### config.mk
export PLATFORM = ihp-sg13g2
export DESIGN_NAME = wf_button_events
export DESIGN_NICKNAME = d
export VERILOG_FILES = /design/src/rtl/wf_button_events.sv
export SDC_FILE = /design/constraint.sdc
export NUM_CORES = 1
export LEC_CHECK = 0
export BUFFER_PORTS_ARGS = -buffer_cell sg13g2_buf_2
export CORE_MARGIN = 22
export CORE_UTILIZATION = 30
export CTS_BUF_LIST = sg13g2_buf_8
export DETAILED_ROUTE_END_ITERATION = 7
export PLACE_DENSITY = 0.53
export SLEW_MARGIN = 20
export SYNTH_ARGS = -nofsm -noshare
export SYNTH_HDL_FRONTEND = slang
export SYNTH_SLANG_ARGS = --single-unit
### constraint.sdc
create_clock -name clk -period 2.95 [get_ports clk]
set_input_delay 0.1475 -clock clk [delete_from_list [all_inputs] [get_ports clk]]
set_output_delay 0.1475 -clock clk [all_outputs]
set_load 0.005 [all_outputs]
### src/rtl/wf_button_events.sv
// wf_button_events -- multi-channel push-button front end.
//
// Turns raw asynchronous switch pins into debounced levels and one-cycle
// event pulses (press, release, long press, auto-repeat). A built-in
// prescaler produces the shared sample strobe; each channel has a
// SAMPLES-deep agreement filter and a small IDLE/DOWN/HELD hold machine.
//
// Ports:
//   clk           system clock
//   rst           asynchronous, active-high reset
//   sw_in         raw switch pins (polarity set by ACTIVE_LOW)
//   tick          one-cycle sample strobe, exported for sharing
//   level         debounced state, 1 = pushed
//   pushed        one-cycle pulse on debounced press
//   released      one-cycle pulse on debounced release
//   long_press    one-cycle pulse when a hold reaches LONG_TICKS
//   repeat_pulse  one-cycle auto-repeat pulse every REPEAT_TICKS past long
//                 press ('repeat' itself is a reserved word)
module wf_button_events #(
  parameter int CHANNELS     = 4,
  parameter int TICK_DIV     = 160000,
  parameter int SAMPLES      = 3,
  parameter int LONG_TICKS   = 100,
  parameter int REPEAT_TICKS = 20,
  parameter bit ACTIVE_LOW   = 1'b1
) (
  input  logic                clk,
  input  logic                rst,
  input  logic [CHANNELS-1:0] sw_in,
  output logic                tick,
  output logic [CHANNELS-1:0] level,
  output logic [CHANNELS-1:0] pushed,
  output logic [CHANNELS-1:0] released,
  output logic [CHANNELS-1:0] long_press,
  output logic [CHANNELS-1:0] repeat_pulse
);

  localparam int DIV_W    = (TICK_DIV > 1) ? $clog2(TICK_DIV) : 1;
  localparam int HOLD_MAX = (LONG_TICKS > REPEAT_TICKS) ? LONG_TICKS : REPEAT_TICKS;
  localparam int HOLD_W   = $clog2(HOLD_MAX + 1);

  localparam logic [DIV_W-1:0]    DIV_LAST = DIV_W'(TICK_DIV - 1);
  localparam logic [HOLD_W-1:0]   LONG_C   = HOLD_W'(LONG_TICKS);
  localparam logic [HOLD_W-1:0]   REPEAT_C = HOLD_W'(REPEAT_TICKS);
  localparam logic [HOLD_W-1:0]   HOLD_SAT = {HOLD_W{1'b1}};
  // Synchroniser reset value is the pin level of a released button.
  localparam logic [CHANNELS-1:0] IDLE_PIN = ACTIVE_LOW ? {CHANNELS{1'b1}} : {CHANNELS{1'b0}};

  typedef enum logic [1:0] {
    ST_IDLE = 2'd0,
    ST_DOWN = 2'd1,
    ST_HELD = 2'd2
  } state_t;

  logic [CHANNELS-1:0] sync1_r, sync2_r;
  logic [DIV_W-1:0]    div_cnt_r, div_nxt_s;
  logic [SAMPLES-2:0]  hist_r    [CHANNELS];
  logic [SAMPLES-1:0]  win_s     [CHANNELS];
  logic [HOLD_W-1:0]   cnt_r     [CHANNELS];
  logic [HOLD_W-1:0]   cnt_inc_s [CHANNELS];
  state_t              state_r   [CHANNELS];
  logic [CHANNELS-1:0] sample_s, rise_s, fall_s;

  // Two-flop synchroniser per pin.
  always_ff @(posedge clk or posedge rst) begin
    if (rst) begin
      sync1_r <= IDLE_PIN;
      sync2_r <= IDLE_PIN;
    end else begin
      sync1_r <= sw_in;
      sync2_r <= sync1_r;
    end
  end

  // Next prescaler count, wrapping at TICK_DIV-1.
  always_comb begin
    div_nxt_s = {DIV_W{1'b0}};
    if (div_cnt_r == DIV_LAST) begin
      div_nxt_s = {DIV_W{1'b0}};
    end else begin
      div_nxt_s = div_cnt_r + DIV_W'(1);
    end
  end

  // Prescaler; tick is registered so it is high while the count sits at TICK_DIV-1.
  always_ff @(posedge clk or posedge rst) begin
    if (rst) begin
      div_cnt_r <= {DIV_W{1'b0}};
      tick      <= 1'b0;
    end else begin
      div_cnt_r <= div_nxt_s;
      tick      <= (div_nxt_s == DIV_LAST);
    end
  end

  // Per-channel sample window (history plus new sample), level edges, counter increment.
  always_comb begin
    sample_s = ACTIVE_LOW ? ~sync2_r : sync2_r;
    rise_s   = {CHANNELS{1'b0}};
    fall_s   = {CHANNELS{1'b0}};
    for (int c = 0; c < CHANNELS; c++) begin
      win_s[c]     = {hist_r[c], sample_s[c]};
      rise_s[c]    = tick & (&win_s[c]) & ~level[c];
      fall_s[c]    = tick & ~(|win_s[c]) & level[c];
      cnt_inc_s[c] = cnt_r[c] + HOLD_W'(1);
    end
  end

  // Agreement filter: history shifts on tick, level follows unanimous windows.
  always_ff @(posedge clk or posedge rst) begin
    if (rst) begin
      level <= {CHANNELS{1'b0}};
      for (int c = 0; c < CHANNELS; c++) begin
        hist_r[c] <= {(SAMPLES-1){1'b0}};
      end
    end else begin
      for (int c = 0; c < CHANNELS; c++) begin
        if (tick) begin
          hist_r[c] <= win_s[c][SAMPLES-2:0];
        end else begin
          hist_r[c] <= hist_r[c];
        end
        if (rise_s[c]) begin
          level[c] <= 1'b1;
        end else if (fall_s[c]) begin
          level[c] <= 1'b0;
        end else begin
          level[c] <= level[c];
        end
      end
    end
  end

  // Hold state machine per channel with registered event pulses.
  // A fall is tested before any threshold so a release on the same tick wins.
  always_ff @(posedge clk or posedge rst) begin
    if (rst) begin
      pushed       <= {CHANNELS{1'b0}};
      released     <= {CHANNELS{1'b0}};
      long_press   <= {CHANNELS{1'b0}};
      repeat_pulse <= {CHANNELS{1'b0}};
      for (int c = 0; c < CHANNELS; c++) begin
        state_r[c] <= ST_IDLE;
        cnt_r[c]   <= {HOLD_W{1'b0}};
      end
    end else begin
      for (int c = 0; c < CHANNELS; c++) begin
        pushed[c]       <= 1'b0;
        released[c]     <= 1'b0;
        long_press[c]   <= 1'b0;
        repeat_pulse[c] <= 1'b0;
        case (state_r[c])
          ST_IDLE: begin
            if (rise_s[c]) begin
              pushed[c]  <= 1'b1;
              cnt_r[c]   <= {HOLD_W{1'b0}};
              state_r[c] <= ST_DOWN;
            end else begin
              state_r[c] <= ST_IDLE;
            end
          end
          ST_DOWN: begin
            if (fall_s[c]) begin
              released[c] <= 1'b1;
              cnt_r[c]    <= {HOLD_W{1'b0}};
              state_r[c]  <= ST_IDLE;
            end else if (tick) begin
              if (cnt_inc_s[c] == LONG_C) begin
                long_press[c] <= 1'b1;
                cnt_r[c]      <= {HOLD_W{1'b0}};
                state_r[c]    <= ST_HELD;
              end else begin
                cnt_r[c] <= cnt_inc_s[c];
              end
            end else begin
              cnt_r[c] <= cnt_r[c];
            end
          end
          ST_HELD: begin
            if (fall_s[c]) begin
              released[c] <= 1'b1;
              cnt_r[c]    <= {HOLD_W{1'b0}};
              state_r[c]  <= ST_IDLE;
            end else if (tick) begin
              if ((REPEAT_TICKS != 0) && (cnt_inc_s[c] == REPEAT_C)) begin
                repeat_pulse[c] <= 1'b1;
                cnt_r[c]        <= {HOLD_W{1'b0}};
              end else if (cnt_r[c] != HOLD_SAT) begin
                cnt_r[c] <= cnt_inc_s[c];
              end else begin
                cnt_r[c] <= cnt_r[c];
              end
            end else begin
              cnt_r[c] <= cnt_r[c];
            end
          end
          default: begin
            cnt_r[c]   <= {HOLD_W{1'b0}};
            state_r[c] <= ST_IDLE;
          end
        endcase
      end
    end
  end

endmodule

==> impl_metrics.toml, run 1 <==
[status]
status = "finished, violations left"
violations_in_the_final_reports = "fanout limit"

[synth]
ys.flop_type = "sg13g2_dfrbpq_1"
mappedNetlistArea_mm2 = 0.00826
synth.most_common_cell = "sg13g2_dfrbpq_1"
synth_seq_cells = 91
synth_nets = 486
ys_warn_count = 1
post_synth_top_cells = "91 x sg13g2_dfrbpq_1, 46 x sg13g2_nor2_1, 39 x sg13g2_o21ai_1"
synthCells = 480
synth.area.top_cells = "sg13g2_dfrbpq_1 54%, sg13g2_o21ai_1 4.3%, sg13g2_nor2_1 4.0%"
post_synth_mux_area_share_pct = 1.54
synth_area_per_cell_um2 = 17.2
synth.largest_area_cell = "sg13g2_dfrbpq_1"
synth.top_cell.area_share_pct = 54.0
synth_simple_gate_area_share_pct = 25.9
synth-seq-area-share_pct = 54.0
synthesized_area_fraction_occupied_by_ao_oa_aoi_and_oai_cells_pct = 10.1
netlist-cell-type-count = 31
dominant_combinational_cell_family_by_area_after_synthesis = "simple AND/OR/NAND/NOR gates"
synth-xor-area-share_pct = 2.81

[grt]
grt_use_metal2_pct = 8.28
initial_antenna_violation_count = 0
global_route.usage.metal4_pct = 0
grt_pass1_vias = 3475
global_routing_metal3_resource_utilization_pct = 6.99
top_usage_layer = "Metal2"
grt_first_pass_wirelength_um = 20000
grt_max_degree = 17
all_layer_gr_usage_pct = 3.79
gr-total-overflow = 0

[sta]
holdWs_ns = 0.0261
grt_setup_unrepaired = "false"
slew_headroom_pct = 86.6
worst-slew-pin-transition_ns = 0.335
max_freq_mhz = 550
final_setup_viols = 0
report.final.hold_viol_count = 0
final_worst_setup_slack_ns = 1.13
drv_fanout = 1
post-route-period-util_pct = 61.6
final_max_slew_violation_count = 0
timing.clock.skew_ns = 0.00532
setup_tns_ns = 0
finalWorstPathRequiredPeriod_ns = 1.82

[power_and_ir_drop]
seq_power_share_pct = 69.0
internal_dissipation_mw = 2.09
power.density_cell_area_mw_per_mm2 = 276
switching_share_pct = 13.2
clock_power_share_pct = 30.1
switching_power_mw = 0.319
vdd_ir_drop_max_uv = 1850
report.power.total_mw = 2.41
power_frac_comb_pct = 0.9
power_leakage_nw = 1160

[clock_tree]
clock_path_buffers = 2
cts_tree = "done"
hold_buffers = 0
ctsRootBufferMaster = "sg13g2_buf_8"
numClockSinks = 91
cts_setup_buffers = 0
post_cts_resized = 0
cts-buffers-inserted = 17
deepest_level_of_the_cts_h_tree = 4
clkSlewWorstSetupHoldPaths_ns = 0.03
worstSkewPairLatency_ns = 0.23

[worst_setup_path]
crit_type = "flip-flop to flip-flop"
worstRegToRegCells = 9
crit_reg_reg_endpoint = "cnt_r[15]"
crit-reg2reg-launch = "tick"
rrSetupSlack_ns = 1.13
worstSetupEndpointType = "flip-flop"
cp_data_required_time_ns = 3.06
timing.critical_path.from_type = "flip-flop"
cp_data_arrival_time_ns = 1.93
crit_fanout = 8

[cells_and_area]
n_fill_cell = 1800
n_antenna_cell = 0
net_count_of_the_finished_layout = 526
layout-drive-gt1-share_pct = 8.80
syn2layout_area_growth_pct = 5.98

[worst_hold_path]
holdCritStartpoint = "sw_in[0]"
timing.hold.worst_endpoint = "sync1_r[0]"
min_delay_path_depth = 2
hp-class = "input pin to flip-flop"

[floorplan]
start_util_pct = 30.7
nWellTaps = 0
num_io_pins = 27
floorplan.die.height_um = 210
die_area_mm2 = 0.0441
chipWidth_um = 210
core-area_mm2 = 0.0269
row_count = 43

[drt]
detailedRoute.firstIterationViolations = 141
wl_metal4_um = 148
firstDrtPassIters = 4
route.metal3.wl_um = 6020
via_count = 3414
remaining_drc_errors = 0
routed_wl_um = 12100
metal2Wirelength_um = 5900
viasPerCell = 6.53
ant_nets = 0
wire_per_inst_um = 23.1

[run]
cap_viol_max_count = 0

[place]
gp_congestion = 0.497
count_of_port_buffers_added_during_placement = 26
place_worst_setup_slack_ns = 1.12
detailed_place_hpwl_um = 9230
## flip-flops by register name, summed over array words and instances, names as in the netlist, 4 cells and up
| signal | flops |
|---|---|
| state_r | 8 |
| hist_r | 8 |
| level | 4 |
| released | 4 |
| repeat_pulse | 4 |
| sync2_r | 4 |
| pushed | 4 |
| cnt_r | 28 |
| div_cnt_r | 18 |
| sync1_r | 4 |
| long_press | 4 |
## logic make-up (layout without fill, tap and decap cells)
group	after synthesis	count (layout)
buffers and inverters	52	95
flip-flops	91	91
AO/OA/AOI/OAI	85	85
multiplexers	7	7
XOR/XNOR	16	16
AND/OR/NAND/NOR	229	229
## through the flow
stage	util, %	instances	instance area (um2)
6_report	32.5	523	8750
5_1_grt	32.5	523	8750
4_1_cts	32.5	523	8750
3_5_place_dp	30.9	501	8320
3_3_place_gp	30.9	501	8320
2_1_floorplan	-	480	8260
## cell usage in the layout, fill, tap and decap left out, types with 17 or more instances in the layout
master,count
sg13g2_dfrbpq_1,91
sg13g2_nor2_1,46
sg13g2_o21ai_1,39
sg13g2_inv_1,30
sg13g2_nand2_1,29
sg13g2_a21oi_1,27
sg13g2_buf_2,26
sg13g2_nor3_1,22
sg13g2_buf_1,22
sg13g2_nand2b_1,21
sg13g2_nor4_1,19
sg13g2_nand3_1,17
sg13g2_buf_8,17
## worst max-delay path by stage
stage / startpoint / to / slack [ns] / cells after the start
after floorplan: rst / cnt_r[0] / 1.02 / 1
after global placement: tick / cnt_r[17] / 1.21 / 9
after detailed placement: tick / cnt_r[16] / 1.12 / 9
after CTS: tick / cnt_r[16] / 1.11 / 9
after global routing: tick / cnt_r[15] / 0.94 / 9
final: tick / cnt_r[15] / 1.13 / 9
## power groups by stage
| stage | clock, mW | sequential, mW | combinational, mW |
|---|---|---|---|
| after floorplan | 0 | 1.69 | 0.0118 |
| after global placement | 0 | 1.68 | 0.0225 |
| after detailed placement | 0 | 1.68 | 0.0225 |
| after CTS | 0.750 | 1.67 | 0.0226 |
| after global routing | 0.794 | 1.67 | 0.0246 |
| final | 0.726 | 1.67 | 0.0214 |
## worst max-delay path: stages, from the launching register on
cell and delay [ns]:
sg13g2_dfrbpq_1 0.27, sg13g2_buf_1 0.19, sg13g2_buf_1 0.19, sg13g2_nand2b_1 0.10, sg13g2_nor4_2 0.19, sg13g2_or2_1 0.15, sg13g2_o21ai_1 0.15, sg13g2_buf_1 0.18
sg13g2_nor4_1 0.17, sg13g2_a21o_1 0.10
## metal layers
metal	vias to the layer above	part of all wire [%]
Metal1	1815	-
Metal2	1550	49
Metal3	49	50
Metal4	0	1.2
Metal5	-	0
## area by class of cell
class	instances	area [um2]	share of cell area, %
clock buffer	17	401	4.58
inverter	25	136	1.55
multi-input combinational	337	3330	38.1
timing repair buffer	48	396	4.52
clock inverter	5	27.2	0.311
sequential	91	4460	50.9
No activity file was read; power rests on OpenSTA's default activity.
==> run 2: changes to the inputs <==
==> constraint.sdc (replaced) <==
create_clock -name clk -period 1.8 [get_ports clk]
set_input_delay 0.09 -clock clk [delete_from_list [all_inputs] [get_ports clk]]
set_output_delay 0.09 -clock clk [all_outputs]
set_load 0.005 [all_outputs]
==> run 2 against run 1 <==
The run still ends with fanout limit unresolved. Flip-flop and latch count unchanged. Sequential power is 63% higher. Sequential share of layout area decreased by 0.53 points. Global-route usage up 0.11 points. Non-clock buffer count increased by 7. Utilization increased by 0.34 points. Clock skew increased by 0.0058 ns.
==> impl_metrics.toml, run 2 (same netlist as run 1, synthesis figures left out) <==
[sta]
final_max_slew_violation_count = 0
grt_setup_unrepaired = "false"
finalWorstPathRequiredPeriod_ns = 1.50
drv_fanout = 1
timing.clock.skew_ns = 0.0111
final_worst_setup_slack_ns = 0.300
worst-slew-pin-transition_ns = 0.325
slew_headroom_pct = 87.0
setup_tns_ns = 0
final_setup_viols = 0
report.final.hold_viol_count = 0
post-route-period-util_pct = 83.3
max_freq_mhz = 667

[cells_and_area]
largest-register = "cnt_r"
commonest_cells_after_routing_fill_and_taps_aside = "91 x sg13g2_dfrbpq_1, 46 x sg13g2_nor2_1, 39 x sg13g2_o21ai_1"
n_antenna_cell = 0
syn2layout_area_growth_pct = 7.10
final_design_area_no_fill_mm2 = 0.00885
largest_reg_flops = 28
net_count_of_the_finished_layout = 533
layout.cells.most_common = "sg13g2_dfrbpq_1"
top_regs = "cnt_r (28), div_cnt_r (18)"
layout-drive-gt1-share_pct = 9.25
n_fill_cell = 1750

[clock_tree]
ctsRootBufferMaster = "sg13g2_buf_8"
cts_setup_buffers = 0
numClockSinks = 91
hold_buffers = 4
deepest_level_of_the_cts_h_tree = 4
post_cts_resized = 0
cts-buffers-inserted = 17
clock_path_buffers = 2
cts_tree = "done"
clkSlewWorstSetupHoldPaths_ns = 0.03
worstSkewPairLatency_ns = 0.23

[status]
status = "finished, violations left"
violations_in_the_final_reports = "fanout limit"

[power_and_ir_drop]
power_frac_comb_pct = 1.1
clock_power_share_pct = 30.4
vdd_ir_drop_max_uv = 10300
power.density_cell_area_mw_per_mm2 = 450
power_leakage_nw = 1160
internal_dissipation_mw = 3.44
switching_power_mw = 0.547
switching_share_pct = 13.7
seq_power_share_pct = 68.5

[grt]
gr-total-overflow = 0
initial_antenna_violation_count = 0
all_layer_gr_usage_pct = 3.91
grt_max_degree = 17
grt_first_pass_wirelength_um = 20700
grt_pass1_vias = 3535

[floorplan]
die_area_mm2 = 0.0441
chipWidth_um = 210
num_io_pins = 27
nWellTaps = 0
floorplan.die.height_um = 210
start_util_pct = 30.7
core-area_mm2 = 0.0269
row_count = 43

[worst_setup_path]
worstSetupEndpointType = "flip-flop"
cp_data_arrival_time_ns = 1.61
crit_type = "flip-flop to flip-flop"
crit_fanout = 8
cp_data_required_time_ns = 1.91
worst_setup_path_start = "cnt_r[2]"
timing.critical_path.from_type = "flip-flop"
crit-reg2reg-launch = "cnt_r[2]"

[drt]
detailedRoute.firstIterationViolations = 211
viasPerCell = 6.50
via_count = 3444
route.metal3.wl_um = 6050
routed_wl_um = 12700
ant_nets = 0
metal2Wirelength_um = 6470
wire_per_inst_um = 23.9
wl_metal4_um = 150
remaining_drc_errors = 0
firstDrtPassIters = 4

[place]
count_of_port_buffers_added_during_placement = 26
place_worst_setup_slack_ns = 0.317
dpl-instance-area_mm2 = 0.00835
gp_congestion = 0.494
detailed_place_hpwl_um = 9440

[run]
cap_viol_max_count = 0

[worst_hold_path]
hp-class = "input pin to asynchronous set/reset pin"
## run 2: worst paths after layout
check / slack, ns / endpoint / depth (start not counted)
worst max-delay path: 0.30 / cnt_r[1] / 7
worst min-delay path: 0.12 / div_cnt_r[5] / 2
worst max register to register: 0.30 / cnt_r[1] / 7
worst min register to register: 0.19 / sync2_r[3] / 0
max in group asynchronous: 1.16 / hist_r[2] / 4
min in group clk: 0.19 / sync2_r[3] / 0
## run 2: layer usage
metal,vias up,part of all wire [%],GRT usage [%]
Metal2,1577,51,9.07
Metal1,1824,-,-
Metal4,0,1.2,0
Metal5,-,0,0
Metal3,43,48,6.79
## run 2: area by class of cell
cell class	count	area [um2]	area share [%]
repair buffers	55	486	5.50
flip-flops and latches	91	4460	50.4
multi-input cells	337	3330	37.7
clock buffers	17	401	4.53
inverters	25	138	1.56
clock inverters	5	27.2	0.308
## run 2: stage by stage
step           hold WS, ns  util (%)  instances  power (mW)
2_1_floorplan        0.141         -        480        2.78
3_3_place_gp         0.186      31.0        504        2.79
3_5_place_dp         0.186      31.0        504        2.79
4_1_cts              0.115      32.9        530        4.01
5_1_grt             0.0898      32.9        530        4.09
6_report             0.117      32.9        530        3.98
## run 2: worst max-delay path: stages, from the launching register on
cell,delay [ns]
sg13g2_dfrbpq_1,0.25
sg13g2_and4_1,0.23
sg13g2_nand3_1,0.16
sg13g2_nor3_1,0.16
sg13g2_a21o_1,0.21
sg13g2_buf_1,0.16
sg13g2_or2_1,0.14
sg13g2_o21ai_1,0.07
## run 2: power by group through the flow
stage	Clock (mW)	Combinational [mW]	Sequential, mW
finish	1.21	0.0423	2.73
global route	1.31	0.0474	2.73
CTS	1.24	0.0439	2.73
detailed placement	0	0.0383	2.76
global placement	0	0.0380	2.76
floorplan	0	0.0193	2.76
==> run 3: changes to the inputs <==
--- a/config.mk
+++ b/config.mk
@@ -10,7 +10,7 @@
 export CORE_UTILIZATION = 30
 export CTS_BUF_LIST = sg13g2_buf_8
 export DETAILED_ROUTE_END_ITERATION = 7
-export PLACE_DENSITY = 0.53
+export PLACE_DENSITY = 0.55
 export SLEW_MARGIN = 20
 export SYNTH_ARGS = -nofsm -noshare
 export SYNTH_HDL_FRONTEND = slang
==> constraint.sdc (replaced) <==
create_clock -name clk -period 1.3 [get_ports clk]
set_input_delay 0.065 -clock clk [delete_from_list [all_inputs] [get_ports clk]]
set_output_delay 0.065 -clock clk [all_outputs]
set_load 0.005 [all_outputs]
==> run 3 against run 2 <==
Sequential share of layout area is 3.2 points lower. Flip-flop and latch count did not move. First-iteration DRC count down 13%. Critical path type unchanged. The run still ends with fanout limit unresolved. Die area stayed put.
==> impl_metrics.toml, run 3 (same netlist as run 1, synthesis figures left out) <==
[clock_tree]
ctsRootBufferMaster = "sg13g2_buf_8"
deepest_level_of_the_cts_h_tree = 4
cts-buffers-inserted = 17
clock_path_buffers = 2
cts_tree = "done"
numClockSinks = 91
clkSlewWorstSetupHoldPaths_ns = 0.03
worstSkewPairLatency_ns = 0.24

[power_and_ir_drop]
internal_dissipation_mw = 4.76
clock_power_share_pct = 30.2
switching_share_pct = 13.4
seq_power_share_pct = 68.8
vdd_ir_drop_max_uv = 5150
power.density_cell_area_mw_per_mm2 = 581
power_leakage_nw = 1130
power_frac_comb_pct = 1.1
report.power.total_mw = 5.50
switching_power_mw = 0.739

[worst_setup_path]
worstSetupEndpointType = "flip-flop"
crit_type = "flip-flop to flip-flop"
critPathTopFamily = "simple AND/OR/NAND/NOR gates"
path_cells = "and4_1 -> nand4_1 -> nor3_2 -> nand2b_2 -> buf_8 -> buf_1 -> nand2_1 -> o21ai_1"
cp_data_required_time_ns = 1.40
cp_data_arrival_time_ns = 1.37
cp_num_buf_inv = 2
timing.critical_path.from_type = "flip-flop"
crit_fanout = 5
max_stage_delay_ns = 0.20
worst_path_max_delay_cell = "sg13g2_dfrbpq_2"

[sta]
report.final.hold_viol_count = 0
post-route-period-util_pct = 97.6
final_worst_setup_slack_ns = 0.0317
finalWorstPathRequiredPeriod_ns = 1.27
worst-slew-pin-transition_ns = 0.286
grt_setup_unrepaired = "true"
final_max_slew_violation_count = 0
holdWs_ns = 0.110
drv_fanout = 1
timing.clock.skew_ns = 0.00566
slew_headroom_pct = 88.6
final_setup_viols = 0
max_freq_mhz = 788
setup_tns_ns = 0

[grt]
all_layer_gr_usage_pct = 4.08
grt_first_pass_wirelength_um = 21200
grt_pass1_vias = 3673
initial_antenna_violation_count = 0
gr-total-overflow = 0
grt_max_degree = 17

[drt]
remaining_drc_errors = 0
route.metal3.wl_um = 5960
routed_wl_um = 13500
via_count = 3692
ant_nets = 0
viasPerCell = 6.25
firstDrtPassIters = 4
detailedRoute.firstIterationViolations = 184
wl_metal4_um = 294
wire_per_inst_um = 22.9
metal2Wirelength_um = 7250

[place]
gp_congestion = 0.492
detailed_place_hpwl_um = 9820
place_worst_setup_slack_ns = 0.0186
dpl-instance-area_mm2 = 0.00866
place_inst = 543
count_of_port_buffers_added_during_placement = 26

[cells_and_area]
top_regs = "cnt_r (28), div_cnt_r (18)"
utilization_pct = 35.2
seq_cell_area_mm2 = 0.00447
commonest_cells_after_routing_fill_and_taps_aside = "84 x sg13g2_dfrbpq_1, 74 x sg13g2_buf_1, 45 x sg13g2_nor2_1"
layout-drive-gt1-share_pct = 13.5
finalNonFillerCells = 591
layout.cells.most_common = "sg13g2_dfrbpq_1"
n_antenna_cell = 0
largest-register = "cnt_r"
syn2layout_area_growth_pct = 14.6
n_fill_cell = 1731
final_design_area_no_fill_mm2 = 0.00946
multi_input_comb_area_mm2 = 0.00344
largest_reg_flops = 28
net_count_of_the_finished_layout = 594

[worst_hold_path]
hp-class = "input pin to asynchronous set/reset pin"

[floorplan]
die_area_mm2 = 0.0441
floorplan.die.height_um = 210
chipWidth_um = 210
num_io_pins = 27
core-area_mm2 = 0.0269
row_count = 43
nWellTaps = 0
start_util_pct = 30.7

[status]
violations_in_the_final_reports = "fanout limit"
status = "finished, violations left"

[run]
cap_viol_max_count = 0
run 3: changes by cell type in the layout (fill, tap and decap cells not counted), sizes merged:
cell,before,now
buf,68,129
run 3: final timing paths:
path                             from          to  slack (ns)  depth (start not counted)
min in group clk           sync1_r[0]  sync2_r[0]        0.20                          0
min reg2reg                sync1_r[0]  sync2_r[0]        0.20                          0
max reg2reg                  cnt_r[7]    cnt_r[9]        0.03                          8
max                          cnt_r[7]    cnt_r[9]        0.03                          8
min                               rst  sync1_r[0]        0.11                          2
max in group asynchronous         rst   cnt_r[15]        0.72                          4
run 3: layout make-up:
type	instances	share of cell area, %
sequential	91	47.2
multi-input combinational	337	36.4
timing repair buffer	116	10.4
clock buffer	17	4.24
inverter	25	1.46
clock inverter	5	0.288
run 3: metal layers:
metal | share of wire, % | track usage, %
Metal5 | 0 | 0
Metal4 | 2.2 | 0
Metal2 | 54 | 9.85
Metal3 | 44 | 6.81
run 3: timing repair:
item                                    in CTS  in global routing
setup buffers                                3                 19
hold buffers                                 4                  0
endpoints found under the setup margin       1                 27
hold endpoints to repair                     4                  0
gates resized for setup                      0                 26
pin swaps                                    0                 21
run 3: power groups by stage:
stage | combinational [mW] | sequential, mW | clock, mW
3_5_place_dp | 0.0528 | 3.82 | 0
2_1_floorplan | 0.0267 | 3.82 | 0
5_1_grt | 0.0653 | 3.78 | 1.81
4_1_cts | 0.0600 | 3.78 | 1.71
6_report | 0.0580 | 3.78 | 1.66
3_3_place_gp | 0.0516 | 3.82 | 0
